===== src/rtl/phys_reg_free_list_mp_if.sv =====
// Rename-stage free-list bus: dispatch dequeue, ROB/kill frees, BRU checkpoints.
// Latency: n/a (signal bundle only).
// Backpressure: dequeue_valid / save_checkpoint_ready gate consumers; frees are never stalled.
interface phys_reg_free_list_mp_if #(
   parameter int NUM_PHYS_REGS      = 64,
   parameter int FREE_LIST_DEPTH    = 64,
   parameter int CHECKPOINT_COLUMNS = 4,
   parameter int ENQ_PORTS          = 2
);
   localparam int PRW = $clog2(NUM_PHYS_REGS);
   localparam int LD  = $clog2(FREE_LIST_DEPTH);
   localparam int LC  = $clog2(CHECKPOINT_COLUMNS);

   logic                          dequeue_valid;
   logic [PRW-1:0]                dequeue_phys_reg_tag;
   logic                          dequeue_ready;
   logic [ENQ_PORTS-1:0]          enqueue_valid;
   logic [ENQ_PORTS-1:0][PRW-1:0] enqueue_phys_reg_tag;
   logic                          save_checkpoint_valid;
   logic                          save_checkpoint_ready;
   logic [LC-1:0]                 save_checkpoint_column;
   logic                          commit_checkpoint_valid;
   logic                          restore_checkpoint_valid;
   logic [LC-1:0]                 restore_checkpoint_column;
   logic [LD:0]                   free_count;
   logic                          overflow_error;

   // The free list itself.
   modport slave (
      output dequeue_valid, dequeue_phys_reg_tag, save_checkpoint_ready,
             save_checkpoint_column, free_count, overflow_error,
      input  dequeue_ready, enqueue_valid, enqueue_phys_reg_tag, save_checkpoint_valid,
             commit_checkpoint_valid, restore_checkpoint_valid, restore_checkpoint_column
   );

   // Rename / commit / branch logic driving the free list.
   modport master (
      input  dequeue_valid, dequeue_phys_reg_tag, save_checkpoint_ready,
             save_checkpoint_column, free_count, overflow_error,
      output dequeue_ready, enqueue_valid, enqueue_phys_reg_tag, save_checkpoint_valid,
             commit_checkpoint_valid, restore_checkpoint_valid, restore_checkpoint_column
   );
endinterface


===== src/rtl/phys_reg_free_list_mp.sv =====
// Physical-register free list: one alloc/cycle, ENQ_PORTS frees/cycle, checkpointed head rewind.
// Latency: outputs are registered state only; a free or restore in cycle N is visible in N+1.
// Backpressure: dequeue only while non-empty, save only while a column is free; frees beyond capacity are dropped and flagged.
module phys_reg_free_list_mp #(
   parameter int NUM_PHYS_REGS      = 64,
   parameter int NUM_ARCH_REGS      = 32,
   parameter int FREE_LIST_DEPTH    = 64,  // power of 2, >= NUM_PHYS_REGS
   parameter int CHECKPOINT_COLUMNS = 4,   // power of 2, >= 2
   parameter int ENQ_PORTS          = 2
) (
   input logic                       CLK,
   input logic                       nRST,
   phys_reg_free_list_mp_if.slave    bus
);
   localparam int PRW = $clog2(NUM_PHYS_REGS);
   localparam int LD  = $clog2(FREE_LIST_DEPTH);
   localparam int LC  = $clog2(CHECKPOINT_COLUMNS);

   localparam logic [LD:0] DEPTH_W     = (LD+1)'(FREE_LIST_DEPTH);
   localparam logic [LD:0] INIT_TAIL   = (LD+1)'(NUM_PHYS_REGS - NUM_ARCH_REGS);
   localparam logic [LD:0] ONE_LD      = (LD+1)'(1);
   localparam logic [LC:0] COLS_W      = (LC+1)'(CHECKPOINT_COLUMNS);
   localparam logic [LC:0] ONE_LC      = (LC+1)'(1);

   // Storage: tag ring plus one saved head pointer per checkpoint column.
   logic [PRW-1:0] mem     [FREE_LIST_DEPTH];
   logic [LD:0]    ck_mem  [CHECKPOINT_COLUMNS];
   logic [LD:0]    head, tail;
   logic [LC:0]    ck_head, ck_tail;
   logic           overflow_q;

   // Combinational control.
   logic                 deq_fire;
   logic [LD:0]          head_deq;
   logic [LD:0]          space;
   logic [LD:0]          n_acc;
   logic                 drop;
   logic [ENQ_PORTS-1:0] wr_en;
   logic [LD-1:0]        wr_idx [ENQ_PORTS];
   logic [LC:0]          ck_alloc;
   logic                 save_ready;
   logic                 save_fire;
   logic                 commit_fire;
   logic [LC-1:0]        col_off;
   logic                 restore_ok;

   assign ck_alloc    = ck_tail - ck_head;
   assign save_ready  = (ck_alloc != COLS_W);
   assign deq_fire    = (head != tail) && bus.dequeue_ready && !bus.restore_checkpoint_valid;
   assign head_deq    = head + {{LD{1'b0}}, deq_fire};
   // Room left once this cycle's allocation has left the list.
   assign space       = DEPTH_W - (tail - head_deq);
   assign save_fire   = bus.save_checkpoint_valid && save_ready && !bus.restore_checkpoint_valid;
   assign commit_fire = bus.commit_checkpoint_valid && (ck_alloc != '0);
   // Age of the requested column relative to the oldest allocated one.
   assign col_off     = bus.restore_checkpoint_column - ck_head[LC-1:0];
   // A restore of the column retiring this very cycle has nothing left to rewind to.
   assign restore_ok  = bus.restore_checkpoint_valid && ({1'b0, col_off} < ck_alloc) &&
                        !(commit_fire && (col_off == '0));

   // Compact valid free ports into consecutive tail slots; anything past capacity is dropped.
   always_comb begin
      n_acc = '0;
      drop  = 1'b0;
      for (int p = 0; p < ENQ_PORTS; p++) begin
         wr_en[p]  = 1'b0;
         wr_idx[p] = '0;
         if (bus.enqueue_valid[p]) begin
            if (n_acc < space) begin
               wr_en[p]  = 1'b1;
               wr_idx[p] = tail[LD-1:0] + n_acc[LD-1:0];
               n_acc     = n_acc + ONE_LD;
            end else begin
               drop = 1'b1;
            end
         end
      end
   end

   // Tag ring: reset holds the unmapped registers in ascending order; frees land at the tail.
   always_ff @(posedge CLK or negedge nRST) begin
      if (!nRST) begin
         for (int i = 0; i < FREE_LIST_DEPTH; i++) begin
            mem[i] <= (i < NUM_PHYS_REGS - NUM_ARCH_REGS) ? PRW'(NUM_ARCH_REGS + i) : '0;
         end
      end else begin
         for (int p = 0; p < ENQ_PORTS; p++) begin
            if (wr_en[p]) begin
               mem[wr_idx[p]] <= bus.enqueue_phys_reg_tag[p];
            end
         end
      end
   end

   // Checkpoint columns capture the head as it stands after this cycle's allocation.
   always_ff @(posedge CLK or negedge nRST) begin
      if (!nRST) begin
         for (int c = 0; c < CHECKPOINT_COLUMNS; c++) begin
            ck_mem[c] <= '0;
         end
      end else if (save_fire) begin
         ck_mem[ck_tail[LC-1:0]] <= head_deq;
      end
   end

   // Pointer update: restore overrides the head and trims younger columns; frees always advance the tail.
   always_ff @(posedge CLK or negedge nRST) begin
      if (!nRST) begin
         head       <= '0;
         tail       <= INIT_TAIL;
         ck_head    <= '0;
         ck_tail    <= '0;
         overflow_q <= 1'b0;
      end else begin
         tail <= tail + n_acc;
         if (drop) begin
            overflow_q <= 1'b1;
         end
         if (commit_fire) begin
            ck_head <= ck_head + ONE_LC;
         end
         if (restore_ok) begin
            head    <= ck_mem[bus.restore_checkpoint_column];
            ck_tail <= ck_head + {1'b0, col_off};
         end else begin
            head <= head_deq;
            if (save_fire) begin
               ck_tail <= ck_tail + ONE_LC;
            end
         end
      end
   end

   assign bus.dequeue_valid          = (head != tail);
   assign bus.dequeue_phys_reg_tag   = mem[head[LD-1:0]];
   assign bus.free_count             = tail - head;
   assign bus.save_checkpoint_ready  = save_ready;
   assign bus.save_checkpoint_column = ck_tail[LC-1:0];
   assign bus.overflow_error         = overflow_q;

endmodule

===== src/flat_wrapper.sv =====
// flat-port wrapper written by rule: the top's interface ports become plain ports
module phys_reg_free_list_mp_flat 
#(
   parameter int NUM_PHYS_REGS      = 64,
   parameter int NUM_ARCH_REGS      = 32,
   parameter int FREE_LIST_DEPTH    = 64,                                 
   parameter int CHECKPOINT_COLUMNS = 4,                      
   parameter int ENQ_PORTS          = 2
)
  (CLK, nRST, bus_dequeue_valid, bus_dequeue_phys_reg_tag, bus_save_checkpoint_ready, bus_save_checkpoint_column, bus_free_count, bus_overflow_error, bus_dequeue_ready, bus_enqueue_valid, bus_enqueue_phys_reg_tag, bus_save_checkpoint_valid, bus_commit_checkpoint_valid, bus_restore_checkpoint_valid, bus_restore_checkpoint_column);
  phys_reg_free_list_mp_if #(.NUM_PHYS_REGS(NUM_PHYS_REGS), .FREE_LIST_DEPTH(FREE_LIST_DEPTH), .CHECKPOINT_COLUMNS(CHECKPOINT_COLUMNS), .ENQ_PORTS(ENQ_PORTS)) bus_i ();
  input logic CLK;
  input logic nRST;
  output wire logic [$bits(bus_i.dequeue_valid)-1:0] bus_dequeue_valid;
  output wire logic [$bits(bus_i.dequeue_phys_reg_tag)-1:0] bus_dequeue_phys_reg_tag;
  output wire logic [$bits(bus_i.save_checkpoint_ready)-1:0] bus_save_checkpoint_ready;
  output wire logic [$bits(bus_i.save_checkpoint_column)-1:0] bus_save_checkpoint_column;
  output wire logic [$bits(bus_i.free_count)-1:0] bus_free_count;
  output wire logic [$bits(bus_i.overflow_error)-1:0] bus_overflow_error;
  input wire logic [$bits(bus_i.dequeue_ready)-1:0] bus_dequeue_ready;
  input wire logic [$bits(bus_i.enqueue_valid)-1:0] bus_enqueue_valid;
  input wire logic [$bits(bus_i.enqueue_phys_reg_tag)-1:0] bus_enqueue_phys_reg_tag;
  input wire logic [$bits(bus_i.save_checkpoint_valid)-1:0] bus_save_checkpoint_valid;
  input wire logic [$bits(bus_i.commit_checkpoint_valid)-1:0] bus_commit_checkpoint_valid;
  input wire logic [$bits(bus_i.restore_checkpoint_valid)-1:0] bus_restore_checkpoint_valid;
  input wire logic [$bits(bus_i.restore_checkpoint_column)-1:0] bus_restore_checkpoint_column;
  assign bus_dequeue_valid = bus_i.dequeue_valid;
  assign bus_dequeue_phys_reg_tag = bus_i.dequeue_phys_reg_tag;
  assign bus_save_checkpoint_ready = bus_i.save_checkpoint_ready;
  assign bus_save_checkpoint_column = bus_i.save_checkpoint_column;
  assign bus_free_count = bus_i.free_count;
  assign bus_overflow_error = bus_i.overflow_error;
  assign bus_i.dequeue_ready = bus_dequeue_ready;
  assign bus_i.enqueue_valid = bus_enqueue_valid;
  assign bus_i.enqueue_phys_reg_tag = bus_enqueue_phys_reg_tag;
  assign bus_i.save_checkpoint_valid = bus_save_checkpoint_valid;
  assign bus_i.commit_checkpoint_valid = bus_commit_checkpoint_valid;
  assign bus_i.restore_checkpoint_valid = bus_restore_checkpoint_valid;
  assign bus_i.restore_checkpoint_column = bus_restore_checkpoint_column;
  phys_reg_free_list_mp #(.NUM_PHYS_REGS(NUM_PHYS_REGS), .NUM_ARCH_REGS(NUM_ARCH_REGS), .FREE_LIST_DEPTH(FREE_LIST_DEPTH), .CHECKPOINT_COLUMNS(CHECKPOINT_COLUMNS), .ENQ_PORTS(ENQ_PORTS)) u_core (.CLK(CLK), .nRST(nRST), .bus(bus_i));
endmodule

===== config.mk =====
export PLATFORM = ihp-sg13g2
export DESIGN_NAME = phys_reg_free_list_mp_flat
export DESIGN_NICKNAME = d
export VERILOG_FILES = /design/src/rtl/phys_reg_free_list_mp_if.sv /design/src/rtl/phys_reg_free_list_mp.sv /design/src/flat_wrapper.sv
export SDC_FILE = /design/constraint.sdc
export NUM_CORES = 1
export LEC_CHECK = 0
export BUFFER_PORTS_ARGS = -buffer_cell sg13g2_buf_2
export CAP_MARGIN = 20
export CORE_AREA = 24 24 324 327
export CTS_BUF_LIST = sg13g2_buf_2
export DETAILED_ROUTE_END_ITERATION = 10
export DIE_AREA = 0 0 348 351
export GPL_TIMING_DRIVEN = 0
export PLACE_DENSITY = 0.84
export SLEW_MARGIN = 20
export SYNTH_ARGS = -nofsm -noshare
export SYNTH_HDL_FRONTEND = slang
export SYNTH_SLANG_ARGS = --single-unit
export TNS_END_PERCENT = 50

===== constraint.sdc =====
create_clock -name CLK -period 8.1 [get_ports CLK]
set_input_delay 1.62 -clock CLK [delete_from_list [all_inputs] [get_ports CLK]]
set_output_delay 1.62 -clock CLK [all_outputs]
set_load 0.005 [all_outputs]

* Yosys cells after proc, flatten, opt, wreduce, memory -nomap -nowiden
Cells that the tools add are included.
Word-level totals: bits in registers 433, output and inout bits 18, bits in latches 0, word-level logic and storage cells 155, memory bits (read-only) 0, memories kept 0, RAM bits 0
Operators by class: div/mod/pow operators 0, shifts and indexed selects 0, $add $sub $neg 12, bitwise gates (word level) 5, eq/ne operators 2, reductions and logical operators 16, mux-type cells 36, $lt $le $gt $ge 11, multiply operators 0
Operator list (number):
- $bwmux W384 | 2
- $mux W384 | 2
- $demux W6 S6 | 2
- $mux W6 | 8
- $mux W7 | 6
- $bmux W6 S6 | 1
- $bwmux W28 | 1
- $ge A7 B7 Y1 const B | 3
- $not A6 Y7 | 3
- $bmux W7 S2 | 1
- $demux W7 S2 | 1
- $lt A7 B1 Y1 const B | 2
- $sub A7 B7 Y7 | 2
- $logic_and A1 B1 Y1 | 11
- $mux W1 | 10
- $add A7 B1 Y7 | 1
- $add A7 B7 Y7 | 1
- $lt A1 B7 Y1 | 1
- $lt A1 B7 Y1 const A | 1
- $ne A7 B7 Y1 | 1
- $sub A7 B7 Y7 const A | 1
- $add A3 B1 Y3 const B | 2
- $add A6 B1 Y6 | 1
- $ge A3 B3 Y1 const B | 2
- other kinds (13) | 16

* Logic depth before layout (Yosys ltp)
Gate-level depths: netlist of run 1.
depth after elaboration 19, depth in mapped cells 24, depth with buffers taken out 14

* Worst setup path after synthesis of run 1
Ideal clock, no wire load.
path kind input port to flip-flop, from input port bus_restore_checkpoint_valid, to register u_core.mem[72] in the netlist's numbering, path slack 4.050 ns, buffers on the path 7, arrival 3.928 ns, setup time 0.122 ns, stages on the path 20, path through nand3b_1 -> buf_2 -> or3_1 -> a21oi_2 -> xnor2_1 -> nand3_1 -> a221oi_1 -> xnor2_1 -> buf_4 -> and4_1 -> buf_4 -> a21o_1 -> buf_8 -> buf_16 -> mux2_1 -> buf_4 -> nor4_2 -> or2_1 -> buf_8 -> o21ai_1
On the way: word-level cells in the longest chain between the ends 18, elaborated cells between the ends (all ways) 34
RTL lines:
- start: declaration | RTL line flat_wrapper.sv:25 | input wire logic [$bits(bus_i.restore_checkpoint_valid)-1:0] bus_restore_checkpoint_valid;
- $logic_not A1 Y1 (*) | RTL line phys_reg_free_list_mp.sv:49 | assign deq_fire = (head != tail) && bus.dequeue_ready && !bus.restore_checkpoint_valid;
- $logic_and A1 B1 Y1 (*) | RTL line phys_reg_free_list_mp.sv:49
- $add A7 B1 Y7 (*) | RTL line phys_reg_free_list_mp.sv:50 | assign head_deq = head + {{LD{1'b0}}, deq_fire};
- $sub A7 B7 Y7 (*) (2 in series) | RTL line phys_reg_free_list_mp.sv:52 | assign space = DEPTH_W - (tail - head_deq);
- $lt A1 B7 Y1 | RTL line phys_reg_free_list_mp.sv:69 | if (n_acc < space) begin
- $mux W1 | RTL line phys_reg_free_list_mp.sv:69
- $mux W1 | RTL line phys_reg_free_list_mp.sv:68 | if (bus.enqueue_valid[p]) begin
- $add A6 B1 Y6 / $lt A1 B7 Y1 (equally long branches) | RTL line phys_reg_free_list_mp.sv:71, phys_reg_free_list_mp.sv:69
- $mux W6 | RTL line phys_reg_free_list_mp.sv:69
- $mux W6 | RTL line phys_reg_free_list_mp.sv:68
- $not A6 Y7 (implied by the code) | RTL line phys_reg_free_list_mp.sv:89 | mem[wr_idx[p]] <= bus.enqueue_phys_reg_tag[p];
- $ge A7 B7 Y1 (implied by the code) / $lt A7 B1 Y1 (equally long branches) | RTL line phys_reg_free_list_mp.sv:89
- $logic_and A1 B1 Y1 (implied by the code) | RTL line phys_reg_free_list_mp.sv:89
- $mux W6 (implied by the code) | RTL line phys_reg_free_list_mp.sv:89
- $demux W6 S6 | RTL line phys_reg_free_list_mp.sv:89
- $bwmux W384 | RTL line phys_reg_free_list_mp.sv:89
- $mux W384 (*) | RTL line phys_reg_free_list_mp.sv:88 | if (wr_en[p]) begin
- end signal: indexed assignment | RTL line phys_reg_free_list_mp.sv:84 | mem[i] <= (i < NUM_PHYS_REGS - NUM_ARCH_REGS) ? PRW'(NUM_ARCH_REGS + i) : '0;
- end signal: indexed assignment | RTL line phys_reg_free_list_mp.sv:89
- end: declaration | RTL line phys_reg_free_list_mp.sv:26 | logic [PRW-1:0] mem [FREE_LIST_DEPTH];
Mark *: on every way between the ends. The rest lies on a longest branch, timed or not. A chain may end at the register's enable or synchronous reset.

* Worst setup path after layout of run 1
from register u_core.head[2], to output port bus_dequeue_phys_reg_tag[4]
On the way: word-level cells in the longest chain between the ends 4
RTL lines:
- start: declaration | RTL line phys_reg_free_list_mp.sv:28 | logic [LD:0] head, tail;
- start signal: assignment | RTL line phys_reg_free_list_mp.sv:123 | head <= ck_mem[bus.restore_checkpoint_column];
- start signal: assignment | RTL line phys_reg_free_list_mp.sv:126 | head <= head_deq;
- $not A6 Y7 (implied by the code) | RTL line phys_reg_free_list_mp.sv:135 | assign bus.dequeue_phys_reg_tag = mem[head[LD-1:0]];
- $bmux W6 S6 | RTL line phys_reg_free_list_mp.sv:135
- $mux W6 (implied by the code) (2 in series) | RTL line phys_reg_free_list_mp.sv:135
- end: declaration | RTL line flat_wrapper.sv:15 | output wire logic [$bits(bus_i.dequeue_phys_reg_tag)-1:0] bus_dequeue_phys_reg_tag;
Every way passes these cells. The select of a mux whose other input is x is not followed.

==> results of run 1 <==
==> cells in the mapped netlist <==
master,instances
a22oi_1,112
buf_16,4
nand3_1,103
a21oi_2,7
nand2_2,4
nand2b_1,43
nor3_1,49
or2_1,16
buf_1,209
a21oi_1,64
a21o_1,38
and4_1,4
buf_4,68
buf_8,26
inv_1,129
nor2_2,2
nor3_2,1
nand2_1,281
nor4_2,4
inv_2,1
nor2_1,104
and3_1,5
and2_1,47
nor4_1,14
nand4_1,16
a221oi_1,11
nor2b_1,20
or4_1,2
nand3b_1,6
xor2_1,10
buf_2,69
or3_1,4
mux2_1,344
mux4_1,132
o21ai_1,286
dfrbpq_1,433
xnor2_1,34
==> area by class of cell <==
| class | instances | area (um2) | share of cell area (%) |
|---|---|---|---|
| Multi-Input combinational cell | 1763 | 23100 | 43.9 |
| Inverter | 130 | 709 | 1.35 |
| Timing Repair Buffer | 293 | 2170 | 4.12 |
| Buffer | 376 | 3920 | 7.45 |
| Sequential cell | 433 | 21200 | 40.3 |
| Clock inverter | 64 | 377 | 0.716 |
| Clock buffer | 129 | 1170 | 2.22 |
==> layout by cell type, fill, tap and decap left out, types with 10 or more instances in the layout <==
cell type	n
mux4_1	132
xor2_1	10
buf_2	222
a22oi_1	112
nand3_1	103
inv_2	14
mux2_1	344
xnor2_1	34
o21ai_1	286
dfrbpq_1	433
nand4_1	16
nor2b_1	20
nor3_1	49
nor2_1	104
a21o_1	38
or2_1	16
and2_1	47
buf_1	478
a21oi_1	64
nand2_1	281
buf_4	68
buf_8	26
nand2b_1	43
nor4_1	14
a221oi_1	11
inv_1	179
==> worst max-delay path, stage by stage, from the launching register on <==
cell      delay [ns]
dfrbpq_1        0.23
buf_16          0.09
buf_1           0.17
buf_1           0.14
buf_1           0.34
buf_1           0.25
buf_1           0.33
buf_1           0.31
buf_1           0.49
mux4_1          0.39
mux4_1          0.33
mux4_1          0.25
buf_2           0.10
==> cell families (layout without fill, tap and decap cells) <==
family,Yosys count,in the layout
buffers and inverters,506,992
multiplexers,476,476
flip-flops,433,433
AO/OA/AOI/OAI,518,518
XOR/XNOR,44,44
AND/OR/NAND/NOR,725,725
==> state kept, by name, summed over array words and instances (netlist names) <==
| name | cells |
|---|---|
| u_core.ck_tail | 3 |
| u_core.tail | 7 |
| u_core.mem | 384 |
| u_core.ck_mem | 28 |
| u_core.ck_head | 3 |
| u_core.head | 7 |
| u_core.bus.overflow_error | 1 |
==> stage by stage <==
step | setup WS [ns] | power, mW
floorplan | 4.05 | 6.88
detailed placement | 2.90 | 8.13
finish | 2.44 | 9.19
CTS | 2.53 | 8.99
global route | 2.32 | 9.42
global placement | 1.12 | 7.89
==> where the power goes <==
part / total (mW) / internal, mW / switching [mW]
Combinational: 3.75 / 1.77 / 1.97
Sequential: 4.52 / 4.15 / 0.366
Clock: 0.928 / 0.338 / 0.589
Total: 9.19 / 6.26 / 2.93
==> layer usage <==
| layer | vias up | wire length (um) | global-route usage (%) |
|---|---|---|---|
| Metal5 | - | 5020 | 1.01 |
| Metal4 | 392 | 23300 | 4.90 |
| Metal2 | 12000 | 56700 | 32.8 |
| Metal3 | 2502 | 62000 | 23.6 |
| Metal1 | 10800 | - | - |
==> path summary, 6_finish.rpt <==
| check | startpoint | to | slack [ns] | cells after the start |
|---|---|---|---|---|
| setup / recovery | u_core.head[2] | bus_dequeue_phys_reg_tag[4] | 2.44 | 12 |
| hold / removal | u_core.mem[38] | u_core.mem[38] | 0.30 | 2 |
| setup reg to reg | u_core.head[1] | u_core.mem[289] | 3.64 | 23 |
| hold reg to reg | u_core.mem[38] | u_core.mem[38] | 0.30 | 2 |
| max in group asynchronous | nRST | u_core.mem[56] | 5.40 | 7 |
| min in group asynchronous | nRST | u_core.head[5] | 1.73 | 3 |
==> results.json, run 1 <==
{
  "slew_viol_final": 0,
  "grt_pass1_vias": 23900,
  "hold_path_class": "reg2reg",
  "fin_cells": 3188,
  "grt_pass1_wl_um": 206000,
  "die_h_um": 351,
  "setup_tns_ns": 0,
  "antenna_found_initial": 1,
  "dpl_cell_area_um2": 51200,
  "slew_headroom_pct": 66.0,
  "yosysUniqueCellTypes": 37,
  "areaGrowthSynthToFinish_pct": 7.59,
  "dp_cells": 2995,
  "drv_fanout": 1,
  "drive_above_1_share_pct": 11.1,
  "synth_seq_cells": 433,
  "synth_simple_gate_area_share_pct": 12.4,
  "tritoncts": "built",
  "antennaDiodeCount": 0,
  "status": "finished with violations",
  "port_buffers": 24,
  "cts_buffers": 117,
  "cp-start-kind": "flip-flop",
  "finClkSkew_ns": 0.0499,
  "drc": 0,
  "cts_setup_buffers": 0,
  "final_cell_area_um2": 52700,
  "syn-num-nets": 2724,
  "core_um2": 89600,
  "synthMuxAreaShare_pct": 23.0,
  "synth_area_um2": 49000,
  "tap_cells": 0,
  "whs_ns": 0.298,
  "drv_cap": 0,
  "grt_max_degree": 17,
  "period_share_pct": 69.9,
  "initial_core_util_pct": 54.7,
  "synth_xor_area_share_pct": 1.30,
  "place_hpwl_um": 115000,
  "die_x_um": 348,
  "final_net_count": 3136,
  "postRouteAntennaNets": 0,
  "fin_util_pct": 58.8,
  "cp_data_arrival_time_ns": 4.04,
  "p_leak_nw": 2660,
  "syn_inst": 2702,
  "rsz0062_at_grt": "no",
  "ys_seq_area_share_pct": 43.3,
  "power.density_nw_per_um2": 174,
  "ctsHoldBuffers": 0,
  "synth_compound_area_share_pct": 10.5,
  "synth_top_area_share_pct": 43.3,
  "tightestPinTransition_ns": 0.852,
  "cp_max_fo": 8,
  "fin_crit_ns": 5.66,
  "fmax_mhz": 177,
  "place_congestion": 0.649,
  "syn_avg_cell_area_um2": 18.1,
  "rows": 79,
  "dieArea_um2": 122000,
  "yosys.area.top_type": "dfrbpq_1",
  "path_class": "reg2out",
  "track_usage_pct": 15.2,
  "clk_latency_ns": 0.62,
  "root_buffer": "buf_2",
  "yosys_warnings": 1,
  "violations": "max-fanout violations",
  "drt_iter0_drc": 3277,
  "fillCellCount": 4366,
  "synth.area.top_cells": "dfrbpq_1 (43%), mux2_1 (13%), mux4_1 (10%)",
  "finalHoldViolations": 0,
  "clkTransAtPathRegs_ns": 0.07,
  "viasPerCell": 8.06,
  "synth_comb_area_leader": "multiplexers",
  "firstDrtPassIters": 6,
  "cts_max_level": 4,
  "vias": 25700,
  "avgRoutedWirePerCell_um": 46.1,
  "ir_drop_v": 0.00388,
  "setup_viol": 0,
  "cp.required_ns": 6.48,
  "cts.sinks": 433,
  "gr-total-overflow": 0,
  "cts.repair.resized": 0,
  "clockBufferDepth": 3,
  "crit_path_end_kind": "output pin",
  "wl_um": 147000,
  "ios": 40
}
No activity file was read; power rests on OpenSTA's default activity.
==> inputs of run 2 (changes only) <==
--- a/config.mk
+++ b/config.mk
@@ -5,12 +5,13 @@
 export SDC_FILE = /design/constraint.sdc
 export NUM_CORES = 1
 export LEC_CHECK = 0
+export ABC_AREA = 1
 export BUFFER_PORTS_ARGS = -buffer_cell sg13g2_buf_2
 export CAP_MARGIN = 20
-export CORE_AREA = 24 24 324 327
+export CORE_AREA = 24 24 332 335
 export CTS_BUF_LIST = sg13g2_buf_2
 export DETAILED_ROUTE_END_ITERATION = 10
-export DIE_AREA = 0 0 348 351
+export DIE_AREA = 0 0 356 359
 export GPL_TIMING_DRIVEN = 0
 export PLACE_DENSITY = 0.84
 export SLEW_MARGIN = 20
==> constraint.sdc (replaced) <==
create_clock -name CLK -period 5.4 [get_ports CLK]
set_input_delay 1.08 -clock CLK [delete_from_list [all_inputs] [get_ports CLK]]
set_output_delay 1.08 -clock CLK [all_outputs]
set_load 0.005 [all_outputs]
==> run 2 against run 1 <==
Net effect: the run still ends with max-fanout violations unresolved; register-to-register slack got worse by 2.9 ns; critical path depth increased by 2; die area increased by 4.6%; critical endpoint is now bus_dequeue_phys_reg_tag[3]; critical path type unchanged; area after synthesis increased by 5.4%; core utilization increased by 0.37 points; largest cell class unchanged; global-route usage increased by 2.5 points; clock skew increased by 0.0027 ns; first-iteration DRC count increased by 31%; final area increased by 5.8%; power increased by 54%; synthesized cell count increased by 51%.
==> results.json, run 2 <==
{
  "status": "finished with violations",
  "violations": "max-fanout violations",
  "grt_pass1_wl_um": 246000,
  "syn-num-nets": 4091,
  "core_um2": 94200,
  "crit_path_end_kind": "output pin",
  "avgRoutedWirePerCell_um": 38.6,
  "period_share_pct": 93.9,
  "grt_pass1_vias": 29600,
  "r2r-start": "u_core.head[1]",
  "gr-total-overflow": 0,
  "cp_max_fo": 8,
  "ir_drop_v": 0.0119,
  "setup_tns_ns": 0,
  "die_h_um": 359,
  "syn_inst": 4069,
  "yosysUniqueCellTypes": 29,
  "mostFrequentLayoutCells": "nand2_1 (1,244), buf_1 (605), nand3_1 (466)",
  "cts.repair.resized": 0,
  "drv_cap": 0,
  "place_hpwl_um": 136000,
  "dieArea_um2": 128000,
  "power.density_nw_per_um2": 254,
  "largestRegisters": "u_core.mem: 384 flops, u_core.ck_mem: 28 flops",
  "synth_area_um2": 51600,
  "regToRegSetupSlack_ns": 0.72,
  "place_congestion": 0.589,
  "cp_top_family": "buffers and inverters",
  "initial_core_util_pct": 54.8,
  "tightestPinTransition_ns": 0.786,
  "clockBufferDepth": 3,
  "viasPerCell": 7.10,
  "drive_above_1_share_pct": 8.90,
  "ctsHoldBuffers": 0,
  "crit_slowest_cell": "buf_1",
  "drc": 0,
  "cts.sinks": 433,
  "clkTransAtPathRegs_ns": 0.06,
  "cts_buffers": 123,
  "yosys.area.top_type": "dfrbpq_1",
  "vias": 32700,
  "ios": 40,
  "cp_num_buf_inv": 8,
  "rsz0062_at_grt": "no",
  "synthTopCellsByCount": "nand2_1 (1,244), nand3_1 (466), dfrbpq_1 (433)",
  "fin_crit_ns": 5.07,
  "synth_most_common_cell": "nand2_1",
  "track_usage_pct": 17.7,
  "fmax_mhz": 197,
  "min_from": "u_core.bus.overflow_error",
  "fin_util_pct": 59.2,
  "final_net_count": 4569,
  "die_x_um": 356,
  "tritoncts": "built",
  "clk_latency_ns": 0.72,
  "cts_setup_buffers": 0,
  "layout_commonest_cell": "nand2_1",
  "setup_viol": 0,
  "synth_seq_cells": 433,
  "synthFlopType": "dfrbpq_1",
  "whs_endpoint": "u_core.bus.overflow_error",
  "slew_headroom_pct": 68.7,
  "syn_avg_cell_area_um2": 12.7,
  "antennaDiodeCount": 0,
  "p_leak_nw": 2640,
  "finClkSkew_ns": 0.0526,
  "tap_cells": 0,
  "grt_max_degree": 17,
  "firstDrtPassIters": 8,
  "drt_iter0_drc": 4303,
  "cp.required_ns": 4.32,
  "port_buffers": 25,
  "yosys_warnings": 1,
  "areaGrowthSynthToFinish_pct": 7.97,
  "slew_viol_final": 0,
  "holdPathStages": 1,
  "cp_cell_sequence": "buf_4 -> buf_1 -> buf_1 -> buf_1 -> buf_1 -> buf_1 -> buf_1 -> a21oi_1 -> a22oi_1 -> nand2_1 -> a221oi_1 -> nand3b_1 -> o21ai_1 -> buf_2",
  "synth.area.top_cells": "dfrbpq_1 (41%), nand2_1 (17%), nand3_1 (8.2%)",
  "top_register": "u_core.mem",
  "rows": 81,
  "cts_max_level": 4,
  "hold_path_class": "reg2reg",
  "synth_top_area_share_pct": 41.1,
  "cp_common_cell": "buf_1",
  "drv_fanout": 1,
  "path_class": "reg2out",
  "wl_um": 178000,
  "max_stage_delay_ns": 0.50,
  "root_buffer": "buf_2",
  "r2r-end": "u_core.mem[177]",
  "cp-start-kind": "flip-flop",
  "antenna_found_initial": 1,
  "ys_seq_area_share_pct": 41.1,
  "finalHoldViolations": 0,
  "largest_reg_flops": 384,
  "postRouteAntennaNets": 0,
  "cp_data_arrival_time_ns": 3.99,
  "reg2reg_depth": 35
}
run 2: cell type report:
class                      count  area, um2
clock buffer                 129       1170
inverter                     208       1190
buffer                       426       4200
clock inverter                58        339
multi-input combinational   3002      25000
fill                        5273      38400
timing repair buffer         353       2610
sequential                   433      21200
run 2: logic make-up after synthesis:
group / share of synthesized area [%]
buf+inv: 10.4
xor+xnor: 1.21
simple gates: 36.1
mux: 0.913
compound gates: 10.3
flops: 41.1
run 2: worst max path at each step:
stage,slack (ns),start,to,cells after the start
floorplan,1.60,bus_restore_checkpoint_valid,u_core.mem[151],35
global placement,-1.29,nRST,u_core.mem[74],1
detailed placement,0.25,bus_restore_checkpoint_valid,u_core.mem[177],38
CTS,0.49,u_core.head[2],bus_dequeue_phys_reg_tag[3],15
global route,0.25,u_core.head[2],bus_dequeue_phys_reg_tag[3],15
finish,0.33,u_core.head[2],bus_dequeue_phys_reg_tag[3],14
run 2: layer usage:
| metal | track usage, % | wire [um] | vias to the layer above |
|---|---|---|---|
| Metal1 | - | - | 14300 |
| Metal2 | 35.4 | 60600 | 14500 |
| Metal3 | 27.5 | 74600 | 3200 |
| Metal4 | 7.20 | 33600 | 700 |
| Metal5 | 2.00 | 8990 | - |
run 2: power by group:
group | internal, mW | switching (mW)
Sequential | 6.15 | 0.543
Clock | 0.503 | 0.908
Combinational | 1.94 | 4.12
Total | 8.59 | 5.57
run 2: stage by stage:
stage | cell area [um2] | setup WS [ns] | hold WS, ns | cells | total power [mW]
floorplan | 51600 | 1.60 | 0.268 | 4069 | 9.83
global placement | 51900 | -1.29 | 0.278 | 4094 | 11.9
finish | 55800 | 0.327 | 0.292 | 4609 | 14.2
global route | 55800 | 0.247 | 0.309 | 4609 | 14.5
CTS | 55800 | 0.490 | 0.295 | 4609 | 13.7
detailed placement | 54300 | 0.250 | 0.281 | 4422 | 12.4
==> inputs of run 3 (changes only) <==
--- a/config.mk
+++ b/config.mk
@@ -12,7 +12,6 @@
 export CTS_BUF_LIST = sg13g2_buf_2
 export DETAILED_ROUTE_END_ITERATION = 10
 export DIE_AREA = 0 0 356 359
-export GPL_TIMING_DRIVEN = 0
 export PLACE_DENSITY = 0.84
 export SLEW_MARGIN = 20
 export SYNTH_ARGS = -nofsm -noshare
==> run 3 against run 2 <==
Net effect: the flow still finishes with violations (max-fanout violations); non-clock buffer count decreased by 302; worst setup slack improved by 0.24 ns; first-iteration DRC count shrank 46%; wire length down 29%; sequential share of layout area increased by 2.3 points; highest routed layer unchanged.
==> results.json, run 3 (synthesis results as in run 2) <==
{
  "hold_path_class": "reg2reg",
  "status": "finished with violations",
  "setup_tns_ns": 0,
  "largestRegisters": "u_core.mem: 384 flops, u_core.ck_mem: 28 flops",
  "fillCellCount": 5403,
  "layout_commonest_cell": "nand2_1",
  "ios": 40,
  "die_x_um": 356,
  "root_buffer": "buf_2",
  "die_h_um": 359,
  "endpoint": "u_core.mem[311]",
  "gr-total-overflow": 0,
  "violations": "max-fanout violations",
  "cp_data_arrival_time_ns": 5.39,
  "place_congestion": 0.544,
  "tightestPinTransition_ns": 0.726,
  "cp_max_fo": 8,
  "cts_buffers": 121,
  "slew_headroom_pct": 71.0,
  "period_share_pct": 89.5,
  "cts_max_level": 4,
  "register_area_um2": 21200,
  "largest_reg_flops": 384,
  "clk_latency_ns": 0.67,
  "mostFrequentLayoutCells": "nand2_1 (1,244), nand3_1 (466), dfrbpq_1 (433)",
  "final_net_count": 4265,
  "finalHoldViolations": 0,
  "antennaDiodeCount": 0,
  "slew_viol_final": 0,
  "max_stage_delay_ns": 0.46,
  "antenna_found_initial": 1,
  "preCtsSetupSlack_ns": 0.247,
  "fmax_mhz": 207,
  "areaGrowthSynthToFinish_pct": 1.83,
  "grt_pass1_wl_um": 189000,
  "rsz0062_at_grt": "no",
  "power.density_nw_per_um2": 242,
  "drive_above_1_share_pct": 6.62,
  "p_total_mw": 12.8,
  "startpoint": "u_core.head[0]",
  "setup_viol": 0,
  "cp-start-kind": "flip-flop",
  "drv_cap": 0,
  "track_usage_pct": 12.6,
  "regToRegSetupSlack_ns": 0.57,
  "cts.sinks": 433,
  "crit_slowest_cell": "nand3_1",
  "ir_drop_v": 0.00864,
  "finClkSkew_ns": 0.0393,
  "core_um2": 94200,
  "drc": 0,
  "cts.repair.resized": 0,
  "clockBufferDepth": 3,
  "rows": 81,
  "viasPerCell": 6.57,
  "drv_fanout": 1,
  "dieArea_um2": 128000,
  "dp_cells": 4120,
  "ctsHoldBuffers": 0,
  "postRouteAntennaNets": 0,
  "fin_cells": 4320,
  "drt_iter0_drc": 2316,
  "firstDrtPassIters": 5,
  "tritoncts": "built",
  "top_register": "u_core.mem",
  "crit_path_end_kind": "flip-flop",
  "vias": 28400,
  "cp.required_ns": 5.95,
  "wl_um": 125000,
  "reg2reg_depth": 30,
  "grt_pass1_vias": 26800,
  "avgRoutedWirePerCell_um": 29.0,
  "multi_input_area_um2": 25000,
  "place_hpwl_um": 94400,
  "port_buffers": 39,
  "cp_common_cell": "nand2_1",
  "fin_crit_ns": 4.83,
  "tap_cells": 0,
  "r2r-start": "u_core.head[0]",
  "grt_max_degree": 17,
  "worst_slack_ns": 0.565,
  "clkTransAtPathRegs_ns": 0.06,
  "cts_setup_buffers": 0,
  "p_leak_nw": 2800,
  "initial_core_util_pct": 54.8,
  "path_class": "reg2reg",
  "r2r-end": "u_core.mem[311]"
}
## run 3: cell count changes in the layout (fill, tap and decap cells not counted), moves of 2 or more
cell | before | now
buf_4 | 71 | 1
inv_2 | 34 | 36
buf_8 | 31 | 0
inv_1 | 228 | 238
buf_2 | 201 | 175
buf_1 | 605 | 430
## run 3: how the worst min path moves through the flow
stage                       to       startpoint  cells past startpoint  slack, ns
2_1_floorplan  u_core.mem[253]  u_core.mem[253]                      2       0.27
3_3_place_gp   u_core.mem[201]  u_core.mem[201]                      2       0.28
3_5_place_dp    u_core.mem[48]   u_core.mem[48]                      2       0.28
4_1_cts         u_core.mem[48]   u_core.mem[48]                      2       0.30
5_1_grt        u_core.mem[275]  u_core.mem[275]                      2       0.31
6_report        u_core.mem[55]   u_core.mem[55]                      2       0.30
## run 3: area by class of cell
| class | instances | area share [%] |
|---|---|---|
| Multi-Input combinational cell | 3002 | 47.6 |
| Clock inverter | 71 | 0.797 |
| Inverter | 208 | 2.27 |
| Clock buffer | 129 | 2.23 |
| Timing Repair Buffer | 477 | 6.75 |
| Sequential cell | 433 | 40.3 |
## run 3: routing by layer
layer,track usage (%),routed length (um),up-vias
Metal3,20.5,57000,1666
Metal2,29.7,54900,13000
Metal5,0.0426,655,-
Metal4,1.10,12800,69
Metal1,-,-,13700
## run 3: power by group
part | switching (mW) | total, mW | internal, mW
clock network | 0.880 | 1.39 | 0.512
logic | 3.03 | 4.68 | 1.65
registers | 0.521 | 6.67 | 6.15
total | 4.43 | 12.8 | 8.32
## run 3: per-stage QoR
stage	cell area, um2	utilization, %	hold WS, ns
floorplan	51600	-	0.268
global placement	51000	54.1	0.280
detailed placement	51000	54.1	0.281
CTS	52600	55.8	0.298
global route	52600	55.8	0.311
finish	52600	55.8	0.297
## run 3: critical path: cells and delay by family (launching register included)
kind	cells	cell delay (ns)
buffers and inverters	3	0.67
flip-flops	1	0.26
AO/OA/AOI/OAI	1	0.13
AND/OR/NAND/NOR	24	3.28
XOR/XNOR	2	0.38
